**config.mk**
```make
export PLATFORM = ihp-sg13g2
export DESIGN_NAME = uart_word_tx_flat
export DESIGN_NICKNAME = d
export VERILOG_FILES = /design/src/rtl/uart_pkg.sv /design/src/rtl/uart_word_tx_if.sv /design/src/rtl/uart_word_tx_word_fifo.sv /design/src/rtl/uart_word_tx.sv /design/src/flat_wrapper.sv
export SDC_FILE = /design/constraint.sdc
export NUM_CORES = 1
export LEC_CHECK = 0
export BUFFER_PORTS_ARGS = -buffer_cell sg13g2_buf_2
export CAP_MARGIN = 30
export CORE_MARGIN = 20
export CORE_UTILIZATION = 40
export CTS_CLUSTER_SIZE = 5
export DETAILED_ROUTE_END_ITERATION = 7
export HOLD_SLACK_MARGIN = 0.06
export PLACE_DENSITY = 0.68
export SKIP_CTS_REPAIR_TIMING = 1
export SYNTH_ARGS = -nofsm -noshare
export SYNTH_HDL_FRONTEND = slang
export SYNTH_SLANG_ARGS = --single-unit
export TNS_END_PERCENT = 10
```
**constraint.sdc**
```tcl
create_clock -name CLK -period 1.72 [get_ports CLK]
set_clock_uncertainty 0.2 [all_clocks]
set_input_delay 0.172 -clock CLK [delete_from_list [all_inputs] [get_ports CLK]]
set_output_delay 0.172 -clock CLK [all_outputs]
set_load 0.01 [all_outputs]
```
**src/rtl/uart_pkg.sv**
```systemverilog
// Shared UART definitions for the word transmitter and the receive-side buffer.
package uart_pkg;

  typedef enum logic [1:0] {IDLE, START, DATA, STOP} tx_state_t;

  localparam int BITS_PER_BYTE  = 8;
  localparam int BYTES_PER_WORD = 4;
  localparam int WORD_WIDTH     = BITS_PER_BYTE * BYTES_PER_WORD;

endpackage

```
**src/rtl/uart_word_tx_if.sv**
```systemverilog
// Word-side port bundle between the execute stage and the UART word transmitter.
interface uart_word_tx_if;
  import uart_pkg::*;

  logic [WORD_WIDTH-1:0] data_in;
  logic                  write_enable;
  logic                  full;
  logic                  idle;
  logic                  overflow;

  modport master (
    output data_in,
    output write_enable,
    input  full,
    input  idle,
    input  overflow
  );

  modport slave (
    input  data_in,
    input  write_enable,
    output full,
    output idle,
    output overflow
  );

endinterface

```
**src/rtl/uart_word_tx_word_fifo.sv**
```systemverilog
// Synchronous word FIFO with registered full/empty and a combinational head word.
module word_fifo
  import uart_pkg::*;
#(
  parameter int WIDTH = WORD_WIDTH,
  parameter int AW    = 4
) (
  input  logic             CLK,
  input  logic             reset,
  input  logic             wr_en,
  input  logic [WIDTH-1:0] wr_data,
  input  logic             rd_en,
  output logic [WIDTH-1:0] rd_data,
  output logic [AW:0]      count,
  output logic             full,
  output logic             empty
);

  localparam int DEPTH = 2 ** AW;
  localparam int CW    = AW + 1;

  logic [WIDTH-1:0] mem [DEPTH];
  logic [AW-1:0]    wr_ptr;
  logic [AW-1:0]    rd_ptr;
  logic             wr_ok;
  logic             rd_ok;
  logic [AW:0]      count_next;

  // A write while full is dropped even if a pop frees a slot on the same edge.
  assign wr_ok      = wr_en && !full;
  assign rd_ok      = rd_en && !empty;
  assign count_next = count + CW'(wr_ok) - CW'(rd_ok);
  assign rd_data    = mem[rd_ptr];

  always_ff @(posedge CLK or posedge reset) begin
    if (reset) begin
      wr_ptr <= '0;
      rd_ptr <= '0;
      count  <= '0;
      full   <= 1'b0;
      empty  <= 1'b1;
    end else begin
      if (wr_ok) wr_ptr <= wr_ptr + 1'b1;
      if (rd_ok) rd_ptr <= rd_ptr + 1'b1;
      count <= count_next;
      full  <= (count_next == CW'(DEPTH));
      empty <= (count_next == '0);
    end
  end

  always_ff @(posedge CLK) begin
    if (wr_ok) mem[wr_ptr] <= wr_data;
  end

endmodule

```
**src/rtl/uart_word_tx.sv**
```systemverilog
// UART word transmitter: buffers 32-bit words and sends each as four
// big-endian 8N1 bytes with an integrated baud counter.
module uart_word_tx
  import uart_pkg::*;
#(
  parameter int CLKS_PER_BIT = 868,
  parameter int FIFO_AW      = 4
) (
  input  logic           CLK,
  input  logic           reset,
  uart_word_tx_if.slave  bus,
  output logic           UART_TX
);

  localparam int BAUD_W = $clog2(CLKS_PER_BIT);
  localparam int BIT_W  = $clog2(BITS_PER_BYTE);
  localparam int BYTE_W = $clog2(BYTES_PER_WORD);
  localparam int CW     = FIFO_AW + 1;

  localparam logic [BAUD_W-1:0] BAUD_LAST = BAUD_W'(CLKS_PER_BIT - 1);
  localparam logic [BIT_W-1:0]  BIT_LAST  = BIT_W'(BITS_PER_BYTE - 1);
  localparam logic [BYTE_W-1:0] BYTE_LAST = BYTE_W'(BYTES_PER_WORD - 1);

  tx_state_t              state, state_next;
  logic [BAUD_W-1:0]      baud, baud_next;
  logic [BIT_W-1:0]       bit_idx, bit_next;
  logic [BYTE_W-1:0]      byte_idx, byte_next;
  logic [WORD_WIDTH-1:0]  shreg, shreg_next;
  logic [BITS_PER_BYTE-1:0] cur_byte;
  logic                   tx_next;
  logic                   baud_done;
  logic                   pop;
  logic                   wr_ok;
  logic [WORD_WIDTH-1:0]  fifo_data;
  logic [FIFO_AW:0]       fifo_count;
  logic [FIFO_AW:0]       count_next;
  logic                   fifo_full;
  logic                   fifo_empty;
  logic                   idle_q;
  logic                   overflow_q;

  word_fifo #(
    .WIDTH (WORD_WIDTH),
    .AW    (FIFO_AW)
  ) fifo (
    .CLK     (CLK),
    .reset   (reset),
    .wr_en   (bus.write_enable),
    .wr_data (bus.data_in),
    .rd_en   (pop),
    .rd_data (fifo_data),
    .count   (fifo_count),
    .full    (fifo_full),
    .empty   (fifo_empty)
  );

  assign baud_done  = (baud == BAUD_LAST);
  assign wr_ok      = bus.write_enable && !fifo_full;
  assign count_next = fifo_count + CW'(wr_ok) - CW'(pop);

  always_ff @(posedge CLK or posedge reset) begin
    if (reset) begin
      state    <= IDLE;
      baud     <= '0;
      bit_idx  <= '0;
      byte_idx <= '0;
      shreg    <= '0;
    end else begin
      state    <= state_next;
      baud     <= baud_next;
      bit_idx  <= bit_next;
      byte_idx <= byte_next;
      shreg    <= shreg_next;
    end
  end

  // The current byte always sits in the top of shreg; STOP shifts the next one up.
  always_comb begin
    state_next = state;
    baud_next  = baud;
    bit_next   = bit_idx;
    byte_next  = byte_idx;
    shreg_next = shreg;
    pop        = 1'b0;
    case (state)
      IDLE: begin
        if (!fifo_empty) begin
          pop        = 1'b1;
          shreg_next = fifo_data;
          byte_next  = '0;
          bit_next   = '0;
          baud_next  = '0;
          state_next = START;
        end
      end
      START: begin
        if (baud_done) begin
          baud_next  = '0;
          bit_next   = '0;
          state_next = DATA;
        end else begin
          baud_next = baud + 1'b1;
        end
      end
      DATA: begin
        if (baud_done) begin
          baud_next = '0;
          if (bit_idx == BIT_LAST) state_next = STOP;
          else                     bit_next   = bit_idx + 1'b1;
        end else begin
          baud_next = baud + 1'b1;
        end
      end
      STOP: begin
        if (baud_done) begin
          baud_next = '0;
          if (byte_idx != BYTE_LAST) begin
            byte_next  = byte_idx + 1'b1;
            shreg_next = shreg << BITS_PER_BYTE;
            state_next = START;
          end else begin
            state_next = IDLE;
          end
        end else begin
          baud_next = baud + 1'b1;
        end
      end
      default: state_next = IDLE;
    endcase
  end

  // Line level is computed from the upcoming state so UART_TX can be a flop.
  always_comb begin
    cur_byte = shreg_next[WORD_WIDTH-1 -: BITS_PER_BYTE];
    tx_next  = 1'b1;
    case (state_next)
      START:   tx_next = 1'b0;
      DATA:    tx_next = cur_byte[bit_next];
      default: tx_next = 1'b1;
    endcase
  end

  always_ff @(posedge CLK or posedge reset) begin
    if (reset) begin
      UART_TX    <= 1'b1;
      idle_q     <= 1'b1;
      overflow_q <= 1'b0;
    end else begin
      UART_TX <= tx_next;
      idle_q  <= (count_next == '0) && (state_next == IDLE);
      if (bus.write_enable && fifo_full) overflow_q <= 1'b1;
    end
  end

  assign bus.full     = fifo_full;
  assign bus.idle     = idle_q;
  assign bus.overflow = overflow_q;

endmodule

```
**src/flat_wrapper.sv**
```systemverilog
// flat-port wrapper written by rule: the top's interface ports become plain ports
module uart_word_tx_flat import uart_pkg::*;
#(
  parameter int CLKS_PER_BIT = 868,
  parameter int FIFO_AW      = 4
)
  (CLK, reset, UART_TX, bus_data_in, bus_write_enable, bus_full, bus_idle, bus_overflow);
  uart_word_tx_if bus_i ();
  input  logic CLK;
  input  logic reset;
  output logic UART_TX;
  input wire logic [$bits(bus_i.data_in)-1:0] bus_data_in;
  input wire logic [$bits(bus_i.write_enable)-1:0] bus_write_enable;
  output wire logic [$bits(bus_i.full)-1:0] bus_full;
  output wire logic [$bits(bus_i.idle)-1:0] bus_idle;
  output wire logic [$bits(bus_i.overflow)-1:0] bus_overflow;
  assign bus_i.data_in = bus_data_in;
  assign bus_i.write_enable = bus_write_enable;
  assign bus_full = bus_i.full;
  assign bus_idle = bus_i.idle;
  assign bus_overflow = bus_i.overflow;
  uart_word_tx #(.CLKS_PER_BIT(CLKS_PER_BIT), .FIFO_AW(FIFO_AW)) u_core (.CLK(CLK), .reset(reset), .bus(bus_i), .UART_TX(UART_TX));
endmodule
```
# ---- Yosys cells after proc, flatten, opt, wreduce, memory -nomap -nowiden
# Memory sizes are Yosys's and may differ from the RTL's.
# Index checks and enable logic that the tools add are counted.
dict set report totals {
  regBits 67
  ramBits 512
  input_bits 35
  out_inout_bits 4
  wordCells 79
  n_memories 1
}
dict set report classes {
  n_addsub 8
  order_cmp 1
  eq_ne 12
  mux 30
  n_reduce_logical 13
}
# memory depth word_bits rd rd_clocked_by_memory_dff write_ports line
set memory_table {}
lappend memory_table {u_core.fifo.mem 16 32 1 0 1 uart_word_tx_word_fifo.sv:22} ;# logic [WIDTH-1:0] mem [DEPTH];
# cell n
set ops {}
lappend ops {{$mux 32} 3}
lappend ops {{$pmux 32 s2} 1}
lappend ops {{$mux 10} 2}
lappend ops {{$pmux 10 s2} 1}
lappend ops {{$mux 2} 8}
lappend ops {{$mux 3} 4}
lappend ops {{$add 10x1->10 const B} 1}
lappend ops {{$eq 10x10->1 const B} 1}
lappend ops {{$logic_not 5->1} 2}
lappend ops {{$sub 5x1->5} 2}
lappend ops {{$pmux 3 s3} 1}
lappend ops {{$add 4x1->4 const B} 2}
lappend ops {{$pmux 2 s4} 1}
lappend ops {{$eq 2x2->1 const B} 3}
lappend ops {{$mux 1} 6}
lappend ops {{$add 5x1->5} 1}
lappend ops {{$eq 5x5->1 const B} 1}
lappend ops {{$eq 2x1->1 const B} 2}
lappend ops {{$logic_and 1x1->1} 4}
lappend ops {{$logic_not 2->1} 2}
lappend ops {{$lt 3x4->1 const B} 1}
lappend ops {{$ne 2x1->1 const B} 2}
lappend ops {{$ne 2x2->1 const B} 2}
lappend ops {{$pmux 2 s2} 1}
lappend ops {{other kinds (9)} 10}

# ---- Depth between registers and ports, before layout
dict set report depth {
  word_depth 7
  depth_mapped 14
  ltp_nobuf 8
}

# ---- Hierarchy
# A second synthesis with hierarchy kept.
dict set report unflattened {
  hier_cells 2040
  area_unflattened_um2 50260.9
}
# mod n_inst cells_per_inst area_per_inst_um2 seq_area_each_um2
set by_module_without_submodules {}
lappend by_module_without_submodules {word_fifo 1 1729 45357.6 25817.1}
lappend by_module_without_submodules {uart_word_tx 1 311 4903.3 2547.4}

# ---- Worst setup path before layout
# No wires, ideal clock.
dict set report synth_path {
  path_kind {register to register}
  start {register u_core.baud[0]}
  end {register u_core.UART_TX}
  setup_time_ns 0.127
  arrival_time_ns 1.491
  t_required_ns 1.393
  path_slack_ns -0.098
  path_stages_with_launch 14
  n_path_buf 5
  synth_period_minus_slack_ns 1.818
  path_cell_list {dfrbpq_1 buf_8 and2_2 buf_8 nand4_1 buf_4 or2_2 buf_4 o21ai_1 and2_1 buf_4 mux4_1 mux2_1 o21ai_1}
}
dict set report synth_via {
  elab_chain_len 6
  word_cells_on_any_way 15
  classes_between {eq/ne: 3; mux: 12}
}
# element line
set synth_rtl {}
lappend synth_rtl {{from (decl)} uart_word_tx.sv:25} ;# logic [BAUD_W-1:0] baud, baud_next;
lappend synth_rtl {{from (signal assigned)} uart_word_tx.sv:70} ;# baud <= baud_next;
lappend synth_rtl {{$eq 10x10->1 *} uart_word_tx.sv:57} ;# assign baud_done = (baud == BAUD_LAST);
lappend synth_rtl {{$mux 3, or another cell as far along} uart_word_tx.sv:106} ;# if (baud_done) begin
lappend synth_rtl {{$pmux 3 s3 or $pmux 32 s2 (tied branches)} uart_word_tx.sv:85} ;# case (state)
lappend synth_rtl {{$bmux 1 s3} uart_word_tx.sv:138} ;# DATA: tx_next = cur_byte[bit_next];
lappend synth_rtl {{$mux 1 (implied by the code)} uart_word_tx.sv:138}
lappend synth_rtl {{$pmux 1 s2 *} uart_word_tx.sv:136} ;# case (state_next)
lappend synth_rtl {{to (signal assigned)} uart_word_tx.sv:149} ;# UART_TX <= tx_next;
lappend synth_rtl {{to (decl)} uart_word_tx.sv:12} ;# output logic UART_TX
# Every way passes the cells marked *; elsewhere a longest branch is shown, timed or not. The select of a mux whose other input is x is not followed.
# A chain may end at the register's enable or synchronous reset.

# ---- Worst setup path in the final report
dict set report layout_path {
  start {register u_core.baud[3]}
  end {register u_core.UART_TX}
}
# Same word-level chain as after synthesis.

==> impl_metrics.csv <==
group,metric,value,unit
worst_setup_path,required,1.78,ns
final_layout,final_cell_area,62900,sq um
sta,final-hold-violation-count,0,
drt,metal3WireLength,42.15,mm
placed_design,place_hpwl,65.00,mm
cts,clk_latency,0.40,ns
synth,yosys.area.top_type_share,58.79,%
synth,yosysSeqAreaShare,58.79,%
final_layout,n_fill_cell,5929,
placed_design,gp_congestion,0.4713,
final_layout,seqCellArea,28370,sq um
sta,tightest_slew,0.3478,ns
global_routing,grt_pass1_vias,17767,
floorplan,die-area,150000,sq um
synth,synth_seq_cells,579,
flow_run,maxCapViolCount,0,
cts,htree_levels,5,
drt,vias_per_cell,6.166,
synth,avgSynthCellArea,27.35,sq um
drt,wl,92.33,mm
synth,netlist_top_cells_area,"dfrbpq_1 59%, mux2_1 20%, mux4_1 12%",
drt,routedWlPerCell,35.40,um
synth,syn_area,48250,sq um
sta,drv_slew,0,
drt,drtIter0Drc,638,
final_layout,multiInputGateArea,17940,sq um
synth,yosysWarningCount,1,
sta,rsz0062_at_grt,"yes",
power_and_ir_drop,power,63.78,mW
cts,cts_tree,"done",
worst_setup_path,cp-end-kind,"register",
sta,drv_fanout,1,
floorplan,nWellTaps,0,
floorplan,die_w,387.3,um
power_and_ir_drop,leakage,4129,nW
sta,setup_viol,2,
worst_setup_path,startpoint_type,"register",
drt,first_pass_iters,5,
final_layout,syn_to_final_growth,30.37,%
cts,clockBufferDepth,4,
drt,wl_metal4,1.270,mm
synth,synth_cell_types,36,
drt,top_layer_used,"Metal5",
drt,wl_metal2,48.88,mm
cts,clock_sinks,579,
sta,post-route-period-util,107.5,%
floorplan,io_pins,39,
sta,setup_ws,-0.1292,ns
global_routing,antenna_found_initial,0,
worst_setup_path,path_class,"register to register",
worst_setup_path,path_max_fanout,8,
worst_setup_path,arrival,1.91,ns
synth,synth_common_cells,"579 x dfrbpq_1, 521 x mux2_1, 156 x mux4_1",
cts,cts_buffers,165,
synth,synth_top_area_cell,"dfrbpq_1",
sta,period_minus_slack,1.849,ns
global_routing,grt_pass1_wl,138.3,mm
drt,vias,16080,
global_routing,grt_usage,8.047,%
power_and_ir_drop,peakVddDrop,158800,uV
drt,drc_errors,0,
sta,max_freq,0.5408,GHz
worst_hold_path,hold_class,"register to register",
floorplan,placementRows,91,
placed_design,dpl-instance-area,54180,sq um
synth,synth_ff_type,"dfrbpq_1",
final_layout,drive_above_1_share,14.57,%
cts,root_buffer,"buf_16",
floorplan,core,119400,sq um
placed_design,io_buffers,38,
final_layout,diodes,0,
cts,clk_pin_slew,0.02,ns
global_routing,grt_remaining_overflow,0,
floorplan,initial_utilization,40.42,%
final_layout,fin_nets,2632,
global_routing,grt_max_degree,17,
drt,drtAntennaViolNets,0,
synth,syn-instance-count,1764,
status,violations,"fanout limit, setup timing",
synth,yosysMostFrequentCell,"dfrbpq_1",
status,status,"finished with violations",
floorplan,die_h,387.3,um
power_and_ir_drop,power.density,1014,nW/um^2
sta,relSlewSlack,86.13,%
[worst max-delay path, stage by stage, from the launching register on]
cell and delay [ns]:
dfrbpq_1 0.17, nor2_1 0.08, nand4_1 0.13, buf_2 0.12, buf_1 0.08, or2_2 0.14, buf_2 0.13, o21ai_1 0.11
a221oi_1 0.09, buf_2 0.12, mux4_1 0.12, mux2_1 0.14, o21ai_1 0.09
[cell usage in the layout, fill, tap and decap left out, drive strengths merged, types with 2 or more instances in the layout]
| master | count |
|---|---|
| nand2 | 90 |
| nor2 | 26 |
| nand2b | 7 |
| buf | 512 |
| dlygate4sd3 | 34 |
| nand3b | 2 |
| nand4 | 11 |
| or4 | 3 |
| tiehi | 512 |
| inv | 21 |
| mux4 | 156 |
| nor2b | 2 |
| a21o | 3 |
| xnor2 | 9 |
| mux2 | 522 |
| and2 | 8 |
| nor4 | 6 |
| a221oi | 2 |
| nand3 | 26 |
| a21oi | 5 |
| xor2 | 5 |
| nor3 | 9 |
| dfrbpq | 579 |
| o21ai | 31 |
| or2 | 3 |
| a22oi | 21 |
[flip-flops by register name, indices dropped and copies added (netlist names), 2 cells and up]
signal	cells
u_core.fifo.mem	512
u_core.shreg	32
u_core.baud	10
u_core.fifo.count	5
u_core.fifo.rd_ptr	4
u_core.fifo.wr_ptr	4
u_core.bit_idx	3
u_core.byte_idx	2
u_core.state	2
[cell type report]
type / count / share of cell area [%]
Multi-Input combinational cell: 950 / 28.52
Tie cell: 512 / 5.907
Clock inverter: 1 / 0.008654
Inverter: 20 / 0.1846
Clock buffer: 177 / 12.76
Sequential cell: 579 / 45.10
Timing Repair Buffer: 369 / 7.517
[path summary, 6_finish.rpt]
path | start | to | slack (ns) | cells past startpoint
max in group asynchronous | reset | u_core.shreg[17] | 0.58 | 5
max reg2reg | u_core.baud[3] | u_core.UART_TX | -0.13 | 12
min in group asynchronous | reset | u_core.fifo.wr_ptr[0] | 0.33 | 3
min | u_core.bus.overflow | u_core.bus.overflow | 0.09 | 1
max | u_core.baud[3] | u_core.UART_TX | -0.13 | 12
min reg2reg | u_core.bus.overflow | u_core.bus.overflow | 0.09 | 1
[per-stage QoR]
stage / instances / utilization (%) / setup TNS, ns / hold WS (ns) / setup slack, ns
after global routing: 2608 / 52.69 / -2.027 / 0.08918 / -0.2028
after global placement: 2390 / 45.38 / -0.09897 / 0.07235 / -0.09897
final: 2608 / 52.69 / -0.1301 / 0.08709 / -0.1292
after floorplan: 2275 / - / -2.128 / 0.07133 / -0.06161
after detailed placement: 2390 / 45.38 / -0.2028 / 0.08252 / -0.1447
after CTS: 2568 / 52.12 / -0.7278 / -0.2969 / -0.1554
[metal layers]
layer / track usage (%) / up-vias
Metal2: 19.13 / 7649
Metal4: 0.1261 / 4
Metal3: 13.46 / 203
Metal1: - / 8224
Metal5: 0 / -
[cell families (layout without fill, tap and decap cells)]
kind of cell | Yosys count | in the layout | share of synthesized area (%)
multiplexers | 678 | 678 | 31.95
flip-flops | 579 | 579 | 58.79
buffers and inverters | 234 | 567 | 4.125
AND/OR/NAND/NOR | 196 | 196 | 3.411
AO/OA/AOI/OAI | 62 | 62 | 1.288
XOR/XNOR | 14 | 14 | 0.4212
other | 1 | 512 | 0.01504
[power by group]
group	internal, mW	switching, mW
Sequential	27.0	2.32
Clock	14.9	5.49
Combinational	9.00	5.06
Total	50.9	12.9
(Power assumes the default switching activity.)
